==> config.mk <==
export PLATFORM = asap7
export DESIGN_NAME = string_print_arbiter
export DESIGN_NICKNAME = d
export VERILOG_FILES = /design/src/rtl/string_print_arbiter.sv
export SDC_FILE = /design/constraint.sdc
export NUM_CORES = 1
export LEC_CHECK = 0
export ABC_AREA = 1
export BUFFER_PORTS_ARGS = -buffer_cell BUFx2_ASAP7_75t_R
export CAP_MARGIN = 0
export CORE_UTILIZATION = 30
export CORNER = TC
export DETAILED_ROUTE_END_ITERATION = 12
export GPL_ROUTABILITY_DRIVEN = 0
export SLEW_MARGIN = 15
export SYNTH_ARGS = -nofsm -noshare
export SYNTH_HDL_FRONTEND = slang
export SYNTH_SLANG_ARGS = --single-unit
export TNS_END_PERCENT = 10
==> constraint.sdc <==
# times in ps, capacitances in fF
create_clock -name clk -period 780 [get_ports clk]
set_clock_uncertainty 15 [all_clocks]
set_input_delay 78 -clock clk [delete_from_list [all_inputs] [get_ports clk]]
set_output_delay 78 -clock clk [all_outputs]
set_load 1 [all_outputs]
==> src/rtl/string_print_arbiter.sv <==
// Round-robin arbiter that streams NUL-terminated ROM strings to a shared UART,
// optionally appending a CRLF string, with a length guard against missing terminators.
module string_print_arbiter #(
  parameter int                N_REQ     = 4,
  parameter int                ADDR_W    = 9,
  parameter logic [ADDR_W-1:0] CRLF_ADDR = {ADDR_W{1'b0}},
  parameter int                MAX_LEN   = 255
) (
  input  logic                      clk,
  input  logic                      resetq,
  input  logic [N_REQ-1:0]          req,
  input  logic [N_REQ*ADDR_W-1:0]   req_addr,
  input  logic [N_REQ-1:0]          req_crlf,
  output logic [N_REQ-1:0]          grant,
  output logic [N_REQ-1:0]          done,
  output logic                      err,
  output logic                      busy,
  output logic [ADDR_W-1:0]         rom_addr,
  input  logic [7:0]                rom_data,
  output logic                      uart_wr,
  input  logic                      uart_busy
);

  localparam int                OWN_W     = (N_REQ > 1) ? $clog2(N_REQ) : 1;
  localparam logic [7:0]        MAX_LEN_B = 8'(MAX_LEN);
  localparam logic [ADDR_W-1:0] ADDR_ONE  = {{(ADDR_W-1){1'b0}}, 1'b1};

  typedef enum logic [1:0] {IDLE = 2'd0, GAP = 2'd1, CHECK = 2'd2} state_t;

  state_t              state_r, state_s;
  logic [OWN_W-1:0]    owner_r, owner_s;
  logic [OWN_W-1:0]    rr_r, rr_s;
  logic                crlf_r, crlf_s;
  logic [ADDR_W-1:0]   addr_r, addr_s;
  logic [7:0]          len_r, len_s;
  logic [N_REQ-1:0]    grant_r, grant_s;
  logic [N_REQ-1:0]    done_r, done_s;
  logic                err_r, err_s;
  logic                wr_r, wr_s;
  logic                busy_r;
  logic                found_s;
  logic [OWN_W-1:0]    pick_s;
  logic [OWN_W-1:0]    cand_s;
  logic [ADDR_W-1:0]   sel_addr_s;
  logic                sel_crlf_s;

  // Next-state and next-output logic; round-robin scan starts just after the last owner.
  always_comb begin
    state_s    = state_r;
    owner_s    = owner_r;
    rr_s       = rr_r;
    crlf_s     = crlf_r;
    addr_s     = addr_r;
    len_s      = len_r;
    grant_s    = {N_REQ{1'b0}};
    done_s     = {N_REQ{1'b0}};
    err_s      = 1'b0;
    wr_s       = 1'b0;
    found_s    = 1'b0;
    pick_s     = rr_r;
    cand_s     = rr_r;
    sel_addr_s = {ADDR_W{1'b0}};
    sel_crlf_s = 1'b0;

    for (int k = 0; k < N_REQ; k++) begin
      cand_s = OWN_W'((int'(rr_r) + 1 + k) % N_REQ);
      if (req[cand_s] && !found_s) begin
        found_s = 1'b1;
        pick_s  = cand_s;
      end else begin
        found_s = found_s;
      end
    end

    for (int i = 0; i < N_REQ; i++) begin
      if (OWN_W'(i) == pick_s) begin
        sel_addr_s = req_addr[i*ADDR_W +: ADDR_W];
        sel_crlf_s = req_crlf[i];
      end else begin
        sel_crlf_s = sel_crlf_s;
      end
    end

    case (state_r)
      IDLE: begin
        if (found_s) begin
          state_s         = GAP;
          owner_s         = pick_s;
          rr_s            = pick_s;
          crlf_s          = sel_crlf_s;
          addr_s          = sel_addr_s;
          len_s           = 8'd0;
          grant_s[pick_s] = 1'b1;
        end else begin
          state_s = IDLE;
        end
      end
      GAP: begin
        state_s = CHECK;
      end
      CHECK: begin
        if (rom_data != 8'h00) begin
          if (len_r == MAX_LEN_B) begin
            done_s[owner_r] = 1'b1;
            err_s           = 1'b1;
            state_s         = IDLE;
          end else if (!uart_busy) begin
            wr_s    = 1'b1;
            addr_s  = addr_r + ADDR_ONE;
            len_s   = len_r + 8'd1;
            state_s = GAP;
          end else begin
            state_s = CHECK;
          end
        end else if (crlf_r) begin
          addr_s  = CRLF_ADDR;
          crlf_s  = 1'b0;
          state_s = GAP;
        end else begin
          done_s[owner_r] = 1'b1;
          state_s         = IDLE;
        end
      end
      default: begin
        state_s = IDLE;
      end
    endcase
  end

  // State and registered outputs, synchronous active-low reset.
  always_ff @(posedge clk) begin
    if (!resetq) begin
      state_r <= IDLE;
      owner_r <= {OWN_W{1'b0}};
      rr_r    <= OWN_W'(N_REQ - 1);
      crlf_r  <= 1'b0;
      addr_r  <= {ADDR_W{1'b0}};
      len_r   <= 8'd0;
      grant_r <= {N_REQ{1'b0}};
      done_r  <= {N_REQ{1'b0}};
      err_r   <= 1'b0;
      wr_r    <= 1'b0;
      busy_r  <= 1'b0;
    end else begin
      state_r <= state_s;
      owner_r <= owner_s;
      rr_r    <= rr_s;
      crlf_r  <= crlf_s;
      addr_r  <= addr_s;
      len_r   <= len_s;
      grant_r <= grant_s;
      done_r  <= done_s;
      err_r   <= err_s;
      wr_r    <= wr_s;
      busy_r  <= (state_s != IDLE);
    end
  end

  assign grant    = grant_r;
  assign done     = done_r;
  assign err      = err_r;
  assign busy     = busy_r;
  assign rom_addr = addr_r;
  assign uart_wr  = wr_r;

endmodule

# After elaboration in Yosys (flattened, before gate mapping)
# Index checks and enable logic that the tools add are counted.
[totals] output_inout_bits=20 wordCells=116 register_bits=35
[op_classes] eq_ne=14 order_cmp=8 bitwise_logic=3 n_reduce_logical=21 n_addsub=6 muxes=53
[ops] op="2-to-1 mux 9 bit" count=9
[ops] op="2-to-1 mux 8 bit" count=4
[ops] op="2-to-1 mux 1 bit" count=20
[ops] op="less-than comparator 2 x 3 -> 1 bit (second input constant)" count=6
[ops] op="one-hot mux 9 bit (2 select lines)" count=1
[ops] op="one-hot mux 8 bit (2 select lines)" count=1
[ops] op="2-to-1 mux 2 bit" count=7
[ops] op="2-to-1 mux 4 bit" count=3
[ops] op="!= test 2 bit (second input constant)" count=5
[ops] op="AND reduction 5 bit" count=2
[ops] op="adder 9 x 1 -> 9 bit (second input constant)" count=1
[ops] op="!= test 3 bit (second input constant)" count=3
[ops] op="AND reduction 3 bit" count=3
[ops] op="adder 8 x 1 -> 8 bit (second input constant)" count=1
[ops] op="binary-select mux 1 bit (select 2 bit)" count=4
[ops] op="equality test 8 bit (second input constant)" count=1
[ops] op="nonzero test 8 bit" count=1
[ops] op="adder 2 bit (second input constant)" count=3
[ops] op="one-hot mux 2 bit (3 select lines)" count=1
[ops] op="logical AND 1 bit" count=5
[ops] op="demux 1 bit (select 2 bit)" count=2
[ops] op="equality test 2 bit (first input constant)" count=2
[ops] op=">= comparator 2 x 1 -> 1 bit (second input constant)" count=2
[ops] op="zero test 2 bit" count=2
[ops] op="other kinds (10)" count=16

# Logic depth before layout (Yosys ltp)
# Gate-level depths: netlist of the first run.
[logic_depth] ltp_word=20 ltp_mapped=16 depth_no_buf=13

# Worst setup path before layout of the first run
# No wires, ideal clock.
[synth_path] path_type="reg-to-reg" from="register rr_r[0]" to="register addr_r[0] (netlist: rom_addr[0])" n_path_buf=2 t_required_ps=744.1 setup_time_ps=20.9 t_arrival_ps=311.5 path_stages_with_launch=12 path_slack_ps=432.6 path_cell_list="DFFHQNx1 BUFx12f INVx8 NAND2x1 AND2x2 AND4x2 NOR3x2 INVx6 OAI21x1 BUFx6f OA21x2 AOI21x1"
[synth_via] elab_chain_len=20 elab_cells_between_ends=38 cone_classes="4 x add/sub; 4 x eq/ne; 22 x mux; 8 x reduce/logical"
[synth_lines] element="from (decl)" line="32" source="logic [OWN_W-1:0] rr_r, rr_s;"
[synth_lines] element="from (signal assigned)" line="135" source="rr_r <= OWN_W'(N_REQ - 1);"
[synth_lines] element="from (signal assigned)" line="147" source="rr_r <= rr_s;"
[synth_lines] element="parallel branches: the longest is 20 deep, another holds adder 2 x 1 -> 2 bit"
[synth_lines] element="to (signal assigned)" line="137" source="addr_r <= {ADDR_W{1'b0}};"
[synth_lines] element="to (signal assigned)" line="149" source="addr_r <= addr_s;"
[synth_lines] element="to (decl)" line="34" source="logic [ADDR_W-1:0] addr_r, addr_s;"
# Parallel ways; which one is timed is not known. The select of a mux whose other input is x is not followed.
# A chain may end at the register's enable or synchronous reset.

# Worst setup path in the final report of the first run
[layout_path] from="register rr_r[0]" to="register addr_r[1] (netlist: rom_addr[1])"
# Same word-level chain as after synthesis.

==> results of run 1 <==
## report_power, final
group / total (mW) / switching, mW / internal (mW)
combinational: 0.268 / 0.163 / 0.105
clock: 0.0620 / 0.0196 / 0.0424
sequential: 0.0872 / 0.0111 / 0.0761
total: 0.417 / 0.194 / 0.223
## cells by family (layout without fill, tap and decap cells)
| logic type | count (synthesis) | after routing | synth area share, % |
|---|---|---|---|
| simple gates | 131 | 131 | 35.8 |
| compound gates | 79 | 79 | 24.1 |
| buf+inv | 76 | 149 | 11.8 |
| flops | 35 | 35 | 27.0 |
| xor+xnor | 3 | 3 | 1.31 |
## per-layer routing
layer  up-vias  global-route usage [%]  share of wire (%)
M6           0                       0                  0
M3         131                    10.5                 46
M4          51                    1.89                7.5
M1        1167                       -                  -
M5           0                    2.45                6.5
M2        1393                    12.1                 40
M7           -                       0                  0
## state kept, by name, summed over array words and instances, names as in the netlist
name and count:
done 4, state_r 2, busy 1, err 1
owner_r 2, grant 4, rr_r 2, uart_wr 1
crlf_r 1, len_r 8, rom_addr 9
## worst max-delay path: stages, from the launching register on
cell and delay, ps:
DFFHQNx1 121, XOR2x1 52, INVx2 16, NAND2x2 19, AND2x4 30, AOI21x1 16, OAI21x1 57, NOR2x1 61
INVx2 32, OAI22x1 20, OAI21x1 19, AOI21x1 12
## through the flow
step / instances / total power, mW
floorplan: 324 / 0.344
global placement: 471 / 0.358
detailed placement: 471 / 0.360
CTS: 479 / 0.421
global route: 479 / 0.438
finish: 479 / 0.417
## synth_stat cells, drive strengths merged
master / count
AND2: 27
AND3: 7
AND4: 4
AO21: 10
AO22: 1
AO32: 1
AOI21: 16
AOI22: 4
BUF: 9
DFFHQN: 35
INV: 67
NAND2: 37
NAND3: 4
NOR2: 35
NOR3: 5
OA21: 12
OAI21: 27
OAI22: 8
OR3: 10
OR4: 2
XOR2: 3
## cell type report
class	count	area share, %
tap	82	5.21
inverter	67	6.89
multi-input combinational	213	50.4
clock buffer	8	3.46
timing repair buffer	74	11.8
sequential	35	22.2
## how the worst max path moves through the flow
stage	from	end	cells past startpoint
5_1_grt	rr_r[0]	rom_addr[1]	12
6_report	rr_r[0]	rom_addr[1]	11
3_5_place_dp	rr_r[0]	rom_addr[1]	11
2_1_floorplan	rr_r[0]	rom_addr[0]	11
3_3_place_gp	rr_r[0]	rom_addr[1]	11
4_1_cts	rr_r[0]	rom_addr[1]	11
==> impl_metrics.env, run 1 <==
export IMPL_timing_fmax_mhz=2080
export IMPL_cp_required_ps=816
export IMPL_ant_nets=0
export IMPL_grt_pass1_vias=2811
export IMPL_avgRoutedWirePerCell_um=1.57
export IMPL_tritoncts="built"
export IMPL_syn_nets=379
export IMPL_p_leak_nw=36.8
export IMPL_holdWs_ps=36.9
export IMPL_power_density_nw_per_um2=9080
export IMPL_cts_setup_buffers=0
export IMPL_dieHeight_um=13.2
export IMPL_hold_viol=0
export IMPL_clockBufferDepth=2
export IMPL_wl_um=751
export IMPL_synth_top_area_share_pct=27.0
export IMPL_root_buffer="BUFx4"
export IMPL_end_kind="register"
export IMPL_avgViaCountPerCell=5.72
export IMPL_drive_gt1_share_pct=37.8
export IMPL_min_to="uart_wr"
export IMPL_synth_area_um2=37.8
export IMPL_clkTransAtPathRegs_ps=24
export IMPL_areaGrowthSynthToFinish_pct=21.4
export IMPL_critical_path_class="register to register"
export IMPL_hp_start="uart_busy"
export IMPL_synth_cell_types=35
export IMPL_mostFrequentLayoutCell="BUFx2"
export IMPL_ir_drop_v=0.00213
export IMPL_final_util_pct=37.1
export IMPL_die_area_um2=175
export IMPL_final_nets=451
export IMPL_ios=75
export IMPL_ff_latch_area_um2=10.2
export IMPL_start_util_pct=30.6
export IMPL_worstSkewPairLatency_ps=56
export IMPL_io_buffer_count=74
export IMPL_m4_length_um=56
export IMPL_yosys_top_cells_area="DFFHQNx1 (27%), OAI21x1 (8.3%), INVx1 (7.1%)"
export IMPL_drtIter0Drc=39
export IMPL_die_w_um=13.2
export IMPL_diodes=0
export IMPL_seq_area_frac_synth_pct=27.0
export IMPL_dr_pass1_iters=4
export IMPL_htreeDepth=2
export IMPL_ys_ff_latch=35
export IMPL_tns_ps=0
export IMPL_cts_hold_buf=0
export IMPL_tightest_slew_ps=163
export IMPL_r2r_setup_slack_ps=299
export IMPL_dr_wl_m3_um=348
export IMPL_outcome="complete, no violations"
export IMPL_final_cell_mix="BUFx2 (74), INVx1 (61), DFFHQNx1 (35)"
export IMPL_drc=0
export IMPL_r2r_end="rom_addr[1]"
export IMPL_r2r_cells=11
export IMPL_placed_area_um2=44.3
export IMPL_cts_buffers=5
export IMPL_maxSlewViolCount=0
export IMPL_track_usage_pct=5.48
export IMPL_worst_slack_ps=299
export IMPL_crit_path_max_fanout=11
export IMPL_wl_m2_um=297
export IMPL_synth_area_leader_cell="DFFHQNx1"
export IMPL_detailroute_via_count=2742
export IMPL_clock_sinks=35
export IMPL_period_share_pct=61.7
export IMPL_setup_viol=0
export IMPL_hold_path_depth=3
export IMPL_final_area_um2=45.9
export IMPL_dp_hpwl_um=647
export IMPL_grt_max_degree=22
export IMPL_critPathArrivalTime_ps=517
export IMPL_critPathLaunchType="register"
export IMPL_nFillCells=627
export IMPL_dp_worst_setup_slack_ps=303
export IMPL_synth_cells=324
export IMPL_cts_resized=0
export IMPL_grt_overflow_total=0
export IMPL_grt_pass1_wl_um=1260
export IMPL_rows=41
export IMPL_core_area_um2=124
export IMPL_min_path_type="input pin to register"
export IMPL_layout_min_cycle_time_ps=481
export IMPL_multi_input_area_um2=23.2
export IMPL_postSynthAreaPerCell_um2=0.117
export IMPL_drv_cap=0
export IMPL_relSlewSlack_pct=49.2
export IMPL_rr_startpoint="rr_r[0]"
export IMPL_ys_warn_count=1
export IMPL_rsz0062_at_grt="false"
(Power assumes the default switching activity.)
==> inputs of run 2 (changes only) <==
==> constraint.sdc (replaced) <==
# times in ps, capacitances in fF
create_clock -name clk -period 470 [get_ports clk]
set_clock_uncertainty 15 [all_clocks]
set_input_delay 47 -clock clk [delete_from_list [all_inputs] [get_ports clk]]
set_output_delay 47 -clock clk [all_outputs]
set_load 1 [all_outputs]
==> run 2 against run 1 <==
Against the previous run:
- worst hold slack worse by 30 ps
- non-clock buffer count is 2 higher
- sequential power is 59% higher
- utilization is 0.41 points lower
- final cell count is 0.42% higher
- first-iteration DRC count is 69% lower
- global-route usage is 0.15 points lower
- worst setup slack worse by 270 ps
- routed wire length is 1.6% lower
- critical path depth is 1 higher
- total power is 57% higher
- largest power group unchanged
==> impl_metrics.env, run 2 (synthesized netlist as in run 1, its figures left out) <==
export IMPL_critPathArrivalTime_ps=475
export IMPL_dr_pass1_iters=4
export IMPL_start_util_pct=30.6
export IMPL_power_switching_mw=0.319
export IMPL_detailroute_via_count=2757
export IMPL_final_nets=453
export IMPL_dp_hpwl_um=636
export IMPL_p_seq_share_pct=21.2
export IMPL_cp_slowest_stage_delay_ps=62
export IMPL_grt_pass1_vias=2749
export IMPL_drtIter0Drc=12
export IMPL_setup_viol=0
export IMPL_cts_buffers=5
export IMPL_min_path_type="input pin to register"
export IMPL_period_share_pct=93.3
export IMPL_cts_resized=0
export IMPL_drive_gt1_share_pct=38.1
export IMPL_drc=0
export IMPL_tns_ps=0
export IMPL_crit_path_top_delay_cell="NOR2x1"
export IMPL_rows=41
export IMPL_holdWs_ps=6.90
export IMPL_clkPwrFrac_pct=9.7
export IMPL_dieHeight_um=13.2
export IMPL_relSlewSlack_pct=49.7
export IMPL_drv_cap=0
export IMPL_end_kind="register"
export IMPL_hold_viol=0
export IMPL_rsz0062_at_grt="false"
export IMPL_multi_input_area_um2=23.2
export IMPL_p_int_mw=0.333
export IMPL_power_density_nw_per_um2=14400
export IMPL_clock_sinks=35
export IMPL_ant_nets=0
export IMPL_worstSkewPairLatency_ps=55
export IMPL_diodes=0
export IMPL_core_area_um2=124
export IMPL_critPathLaunchType="register"
export IMPL_final_util_pct=36.7
export IMPL_wl_um=739
export IMPL_cts_setup_buffers=0
export IMPL_outcome="complete, no violations"
export IMPL_largest_reg_flops=9
export IMPL_areaGrowthSynthToFinish_pct=20.1
export IMPL_htreeDepth=2
export IMPL_swShare_pct=48.9
export IMPL_path_cells="BUFx3 > XOR2x1 > INVx2 > NAND2x2 > AND2x4 > AOI21x1 > OAI21x1 > NOR2x1 > INVx2 > OAI22x1 > OAI21x1 > AOI21x1"
export IMPL_maxSlewViolCount=0
export IMPL_clkTransAtPathRegs_ps=23
export IMPL_fin_cells=481
export IMPL_nFillCells=645
export IMPL_ff_latch_area_um2=10.2
export IMPL_grt_pass1_wl_um=1250
export IMPL_critical_path_class="register to register"
export IMPL_ir_drop_v=0.00321
export IMPL_final_cell_mix="BUFx2 (74), INVx1 (61), DFFHQNx1 (35)"
export IMPL_comb_power_share_pct=69.1
export IMPL_track_usage_pct=5.33
export IMPL_place_inst=473
export IMPL_grt_overflow_total=0
export IMPL_io_buffer_count=74
export IMPL_cp_required_ps=506
export IMPL_root_buffer="BUFx4"
export IMPL_layout_min_cycle_time_ps=439
export IMPL_grt_max_degree=22
export IMPL_crit_path_max_fanout=11
export IMPL_tightest_slew_ps=161
export IMPL_mostFrequentLayoutCell="BUFx2"
export IMPL_timing_fmax_mhz=2280
export IMPL_ios=75
export IMPL_avgRoutedWirePerCell_um=1.54
export IMPL_clockBufferDepth=2
export IMPL_die_area_um2=175
export IMPL_die_w_um=13.2
export IMPL_p_leak_nw=35.9
export IMPL_cts_hold_buf=0
export IMPL_tritoncts="built"
export IMPL_avgViaCountPerCell=5.73
-- run 2: cell types whose count changed in the layout (fill, tap and decap cells not counted), sizes merged --
cell  before  now
BUF       82   83
INV       67   68
-- run 2: area by class of cell --
class	count	share of cell area, %
clock buffer	7	1.83
timing repair buffer	76	12.3
tap	82	5.27
inverter	67	6.97
multi-input combinational	213	51.0
sequential	35	22.5
clock inverter	1	0.161
-- run 2: path summary, 6_finish.rpt --
kind,startpoint,to,slack (ps),cells after the start
max,rr_r[0],rom_addr[1],31,12
max reg2reg,rr_r[0],rom_addr[1],31,12
min,uart_busy,uart_wr,7,3
min reg2reg,len_r[6],len_r[6],39,1
-- run 2: power by group through the flow --
stage | registers, mW | logic, mW | clock network, mW
CTS | 0.139 | 0.455 | 0.0649
global placement | 0.143 | 0.451 | 0
finish | 0.139 | 0.451 | 0.0633
detailed placement | 0.143 | 0.455 | 0
global route | 0.140 | 0.478 | 0.0674
floorplan | 0.140 | 0.431 | 0
-- run 2: metrics by stage --
step	worst slack, ps	power [mW]	cell area [um2]
after CTS	29.5	0.659	45.4
after global routing	12.7	0.685	45.4
after detailed placement	36.3	0.598	44.5
final	31.3	0.653	45.4
after global placement	46.1	0.594	44.5
after floorplan	123	0.571	37.8
-- run 2: metal layers --
metal  routed length [um]  vias up  track usage [%]
M6                      0        0                0
M4                     55       49             1.71
M7                      0        -                0
M5                     39        0             1.93
M2                    291     1406             12.0
M1                      -     1172                -
M3                    352      130             10.5
-- run 2: critical path, delay by kind of cell, from the launching register on --
family / cells / cell delay [ps]
AO/OA/AOI/OAI: 5 / 122
AND/OR/NAND/NOR: 3 / 110
buffers and inverters: 3 / 87
flip-flops: 1 / 53
XOR/XNOR: 1 / 41
==> inputs of run 3 (changes only) <==
--- a/config.mk
+++ b/config.mk
@@ -8,6 +8,7 @@
 export ABC_AREA = 1
 export BUFFER_PORTS_ARGS = -buffer_cell BUFx2_ASAP7_75t_R
 export CAP_MARGIN = 0
+export CORE_ASPECT_RATIO = 0.8
 export CORE_UTILIZATION = 30
 export CORNER = TC
 export DETAILED_ROUTE_END_ITERATION = 12
==> run 3 against run 2 <==
Against the previous run:
- sequential cell count is the same
- final cell count down 1.9%
- via count up 0.83%
- count of clock-buffer cells in the layout is 1 lower
- combinational power increased by 2%
- die area grew 0.16%
- utilization is 0.44 points higher
- fmax rose by 4.2%
- critical path type unchanged
- cell area shrank 0.84%
- global-route usage increased by 0.32 points
- routed wire length is 4.2% higher
==> impl_metrics.env, run 3 (synthesized netlist as in run 1, its figures left out) <==
export IMPL_grt_overflow_total=0
export IMPL_grt_pass1_wl_um=1280
export IMPL_start_util_pct=31.2
export IMPL_cts_hold_buf=0
export IMPL_rows=36
export IMPL_clkTransAtPathRegs_ps=22
export IMPL_diodes=0
export IMPL_die_w_um=14.6
export IMPL_critPathLaunchType="register"
export IMPL_detailroute_via_count=2780
export IMPL_end_kind="register"
export IMPL_track_usage_pct=5.65
export IMPL_critical_path_class="register to register"
export IMPL_clock_sinks=35
export IMPL_dr_wl_m3_um=332
export IMPL_crit_path_max_fanout=9
export IMPL_root_buffer="BUFx4"
export IMPL_mostFrequentLayoutCell="BUFx2"
export IMPL_dr_pass1_iters=3
export IMPL_core_area_um2=121
export IMPL_drc=0
export IMPL_p_leak_nw=35.7
export IMPL_p_total_mw=0.651
export IMPL_final_util_pct=37.1
export IMPL_wl_um=770
export IMPL_final_cell_mix="BUFx2 (75), INVx1 (61), DFFHQNx1 (35)"
export IMPL_power_density_nw_per_um2=14500
export IMPL_grt_pass1_vias=2760
export IMPL_areaGrowthSynthToFinish_pct=19.1
export IMPL_rsz0062_at_grt="false"
export IMPL_final_area_um2=45.0
export IMPL_drv_cap=0
export IMPL_layout_min_cycle_time_ps=421
export IMPL_setup_viol=0
export IMPL_tightest_slew_ps=156
export IMPL_htreeDepth=2
export IMPL_placed_area_um2=44.3
export IMPL_wl_m2_um=330
export IMPL_m4_length_um=67
export IMPL_grt_max_degree=22
export IMPL_critPathArrivalTime_ps=457
export IMPL_maxSlewViolCount=0
export IMPL_drive_gt1_share_pct=38.3
export IMPL_ir_drop_v=0.00353
export IMPL_cts_resized=0
export IMPL_cp_required_ps=507
export IMPL_clockBufferDepth=2
export IMPL_min_path_type="input pin to register"
export IMPL_cts_buffers=5
export IMPL_tns_ps=0
export IMPL_cts_setup_buffers=0
export IMPL_io_buffer_count=74
export IMPL_tritoncts="built"
export IMPL_timing_fmax_mhz=2380
export IMPL_drtIter0Drc=25
export IMPL_nFillCells=613
export IMPL_die_area_um2=175
export IMPL_final_nets=454
export IMPL_worstSkewPairLatency_ps=56
export IMPL_outcome="complete, no violations"
export IMPL_dp_hpwl_um=660
export IMPL_period_share_pct=89.5
export IMPL_relSlewSlack_pct=51.3
export IMPL_ios=75
export IMPL_largest_reg_flops=9
export IMPL_avgRoutedWirePerCell_um=1.63
export IMPL_dieHeight_um=12.0
export IMPL_avgViaCountPerCell=5.89
export IMPL_hold_viol=0
export IMPL_highest_layer="M5"
export IMPL_ant_nets=0
-- run 3: cell count changes in the layout (fill, tap and decap cells not counted) --
cell / delta
INVx3: +1
BUFx10: -1
BUFx4f: -1
BUFx3: +1
BUFx2: +1
-- run 3: metal layers --
metal	global-route usage, %	vias to the layer above
M7	0	-
M6	0	0
M5	2.08	0
M4	2.27	50
M3	9.98	136
M2	13.4	1421
M1	-	1173
-- run 3: per-stage QoR --
step | worst slack (ps) | cells | hold slack [ps]
floorplan | 123 | 324 | 37.0
global placement | 62.6 | 464 | 38.0
detailed placement | 52.8 | 464 | 38.1
CTS | 48.8 | 472 | 5.45
global route | 32.7 | 472 | 5.48
finish | 49.2 | 472 | 7.21
-- run 3: where the power goes --
part,switching [mW],internal (mW),total [mW]
clock network,0.0310,0.0231,0.0541
registers,0.0123,0.126,0.139
logic,0.280,0.178,0.458
total,0.324,0.327,0.651
-- run 3: worst paths after layout --
path              startpoint          end  slack, ps  cells after the start
setup / recovery     rr_r[0]  rom_addr[1]         49                     12
hold / removal     uart_busy      uart_wr          7                      3
setup reg to reg     rr_r[0]  rom_addr[1]         49                     12
hold reg to reg     len_r[6]     len_r[6]         39                      1
-- run 3: worst max-delay path, stage by stage (launching register included) --
cell and delay, ps:
DFFHQNx1 52, BUFx3 38, XOR2x1 41, INVx2 15, NAND2x2 19, AND2x4 29
AOI21x1 16, OAI21x1 47, NOR2x1 57, INVx2 31, OAI22x1 20, OAI21x1 19
AOI21x1 11
-- run 3: cell type report --
class | count | area, um2 | share of cell area (%)
repair buffers | 77 | 5.66 | 12.6
inverters | 67 | 3.16 | 7.03
clock inverters | 2 | 0.146 | 0.324
clock buffers | 6 | 0.583 | 1.30
multi-input cells | 213 | 23.2 | 51.4
well taps | 72 | 2.10 | 4.66
flip-flops and latches | 35 | 10.2 | 22.7
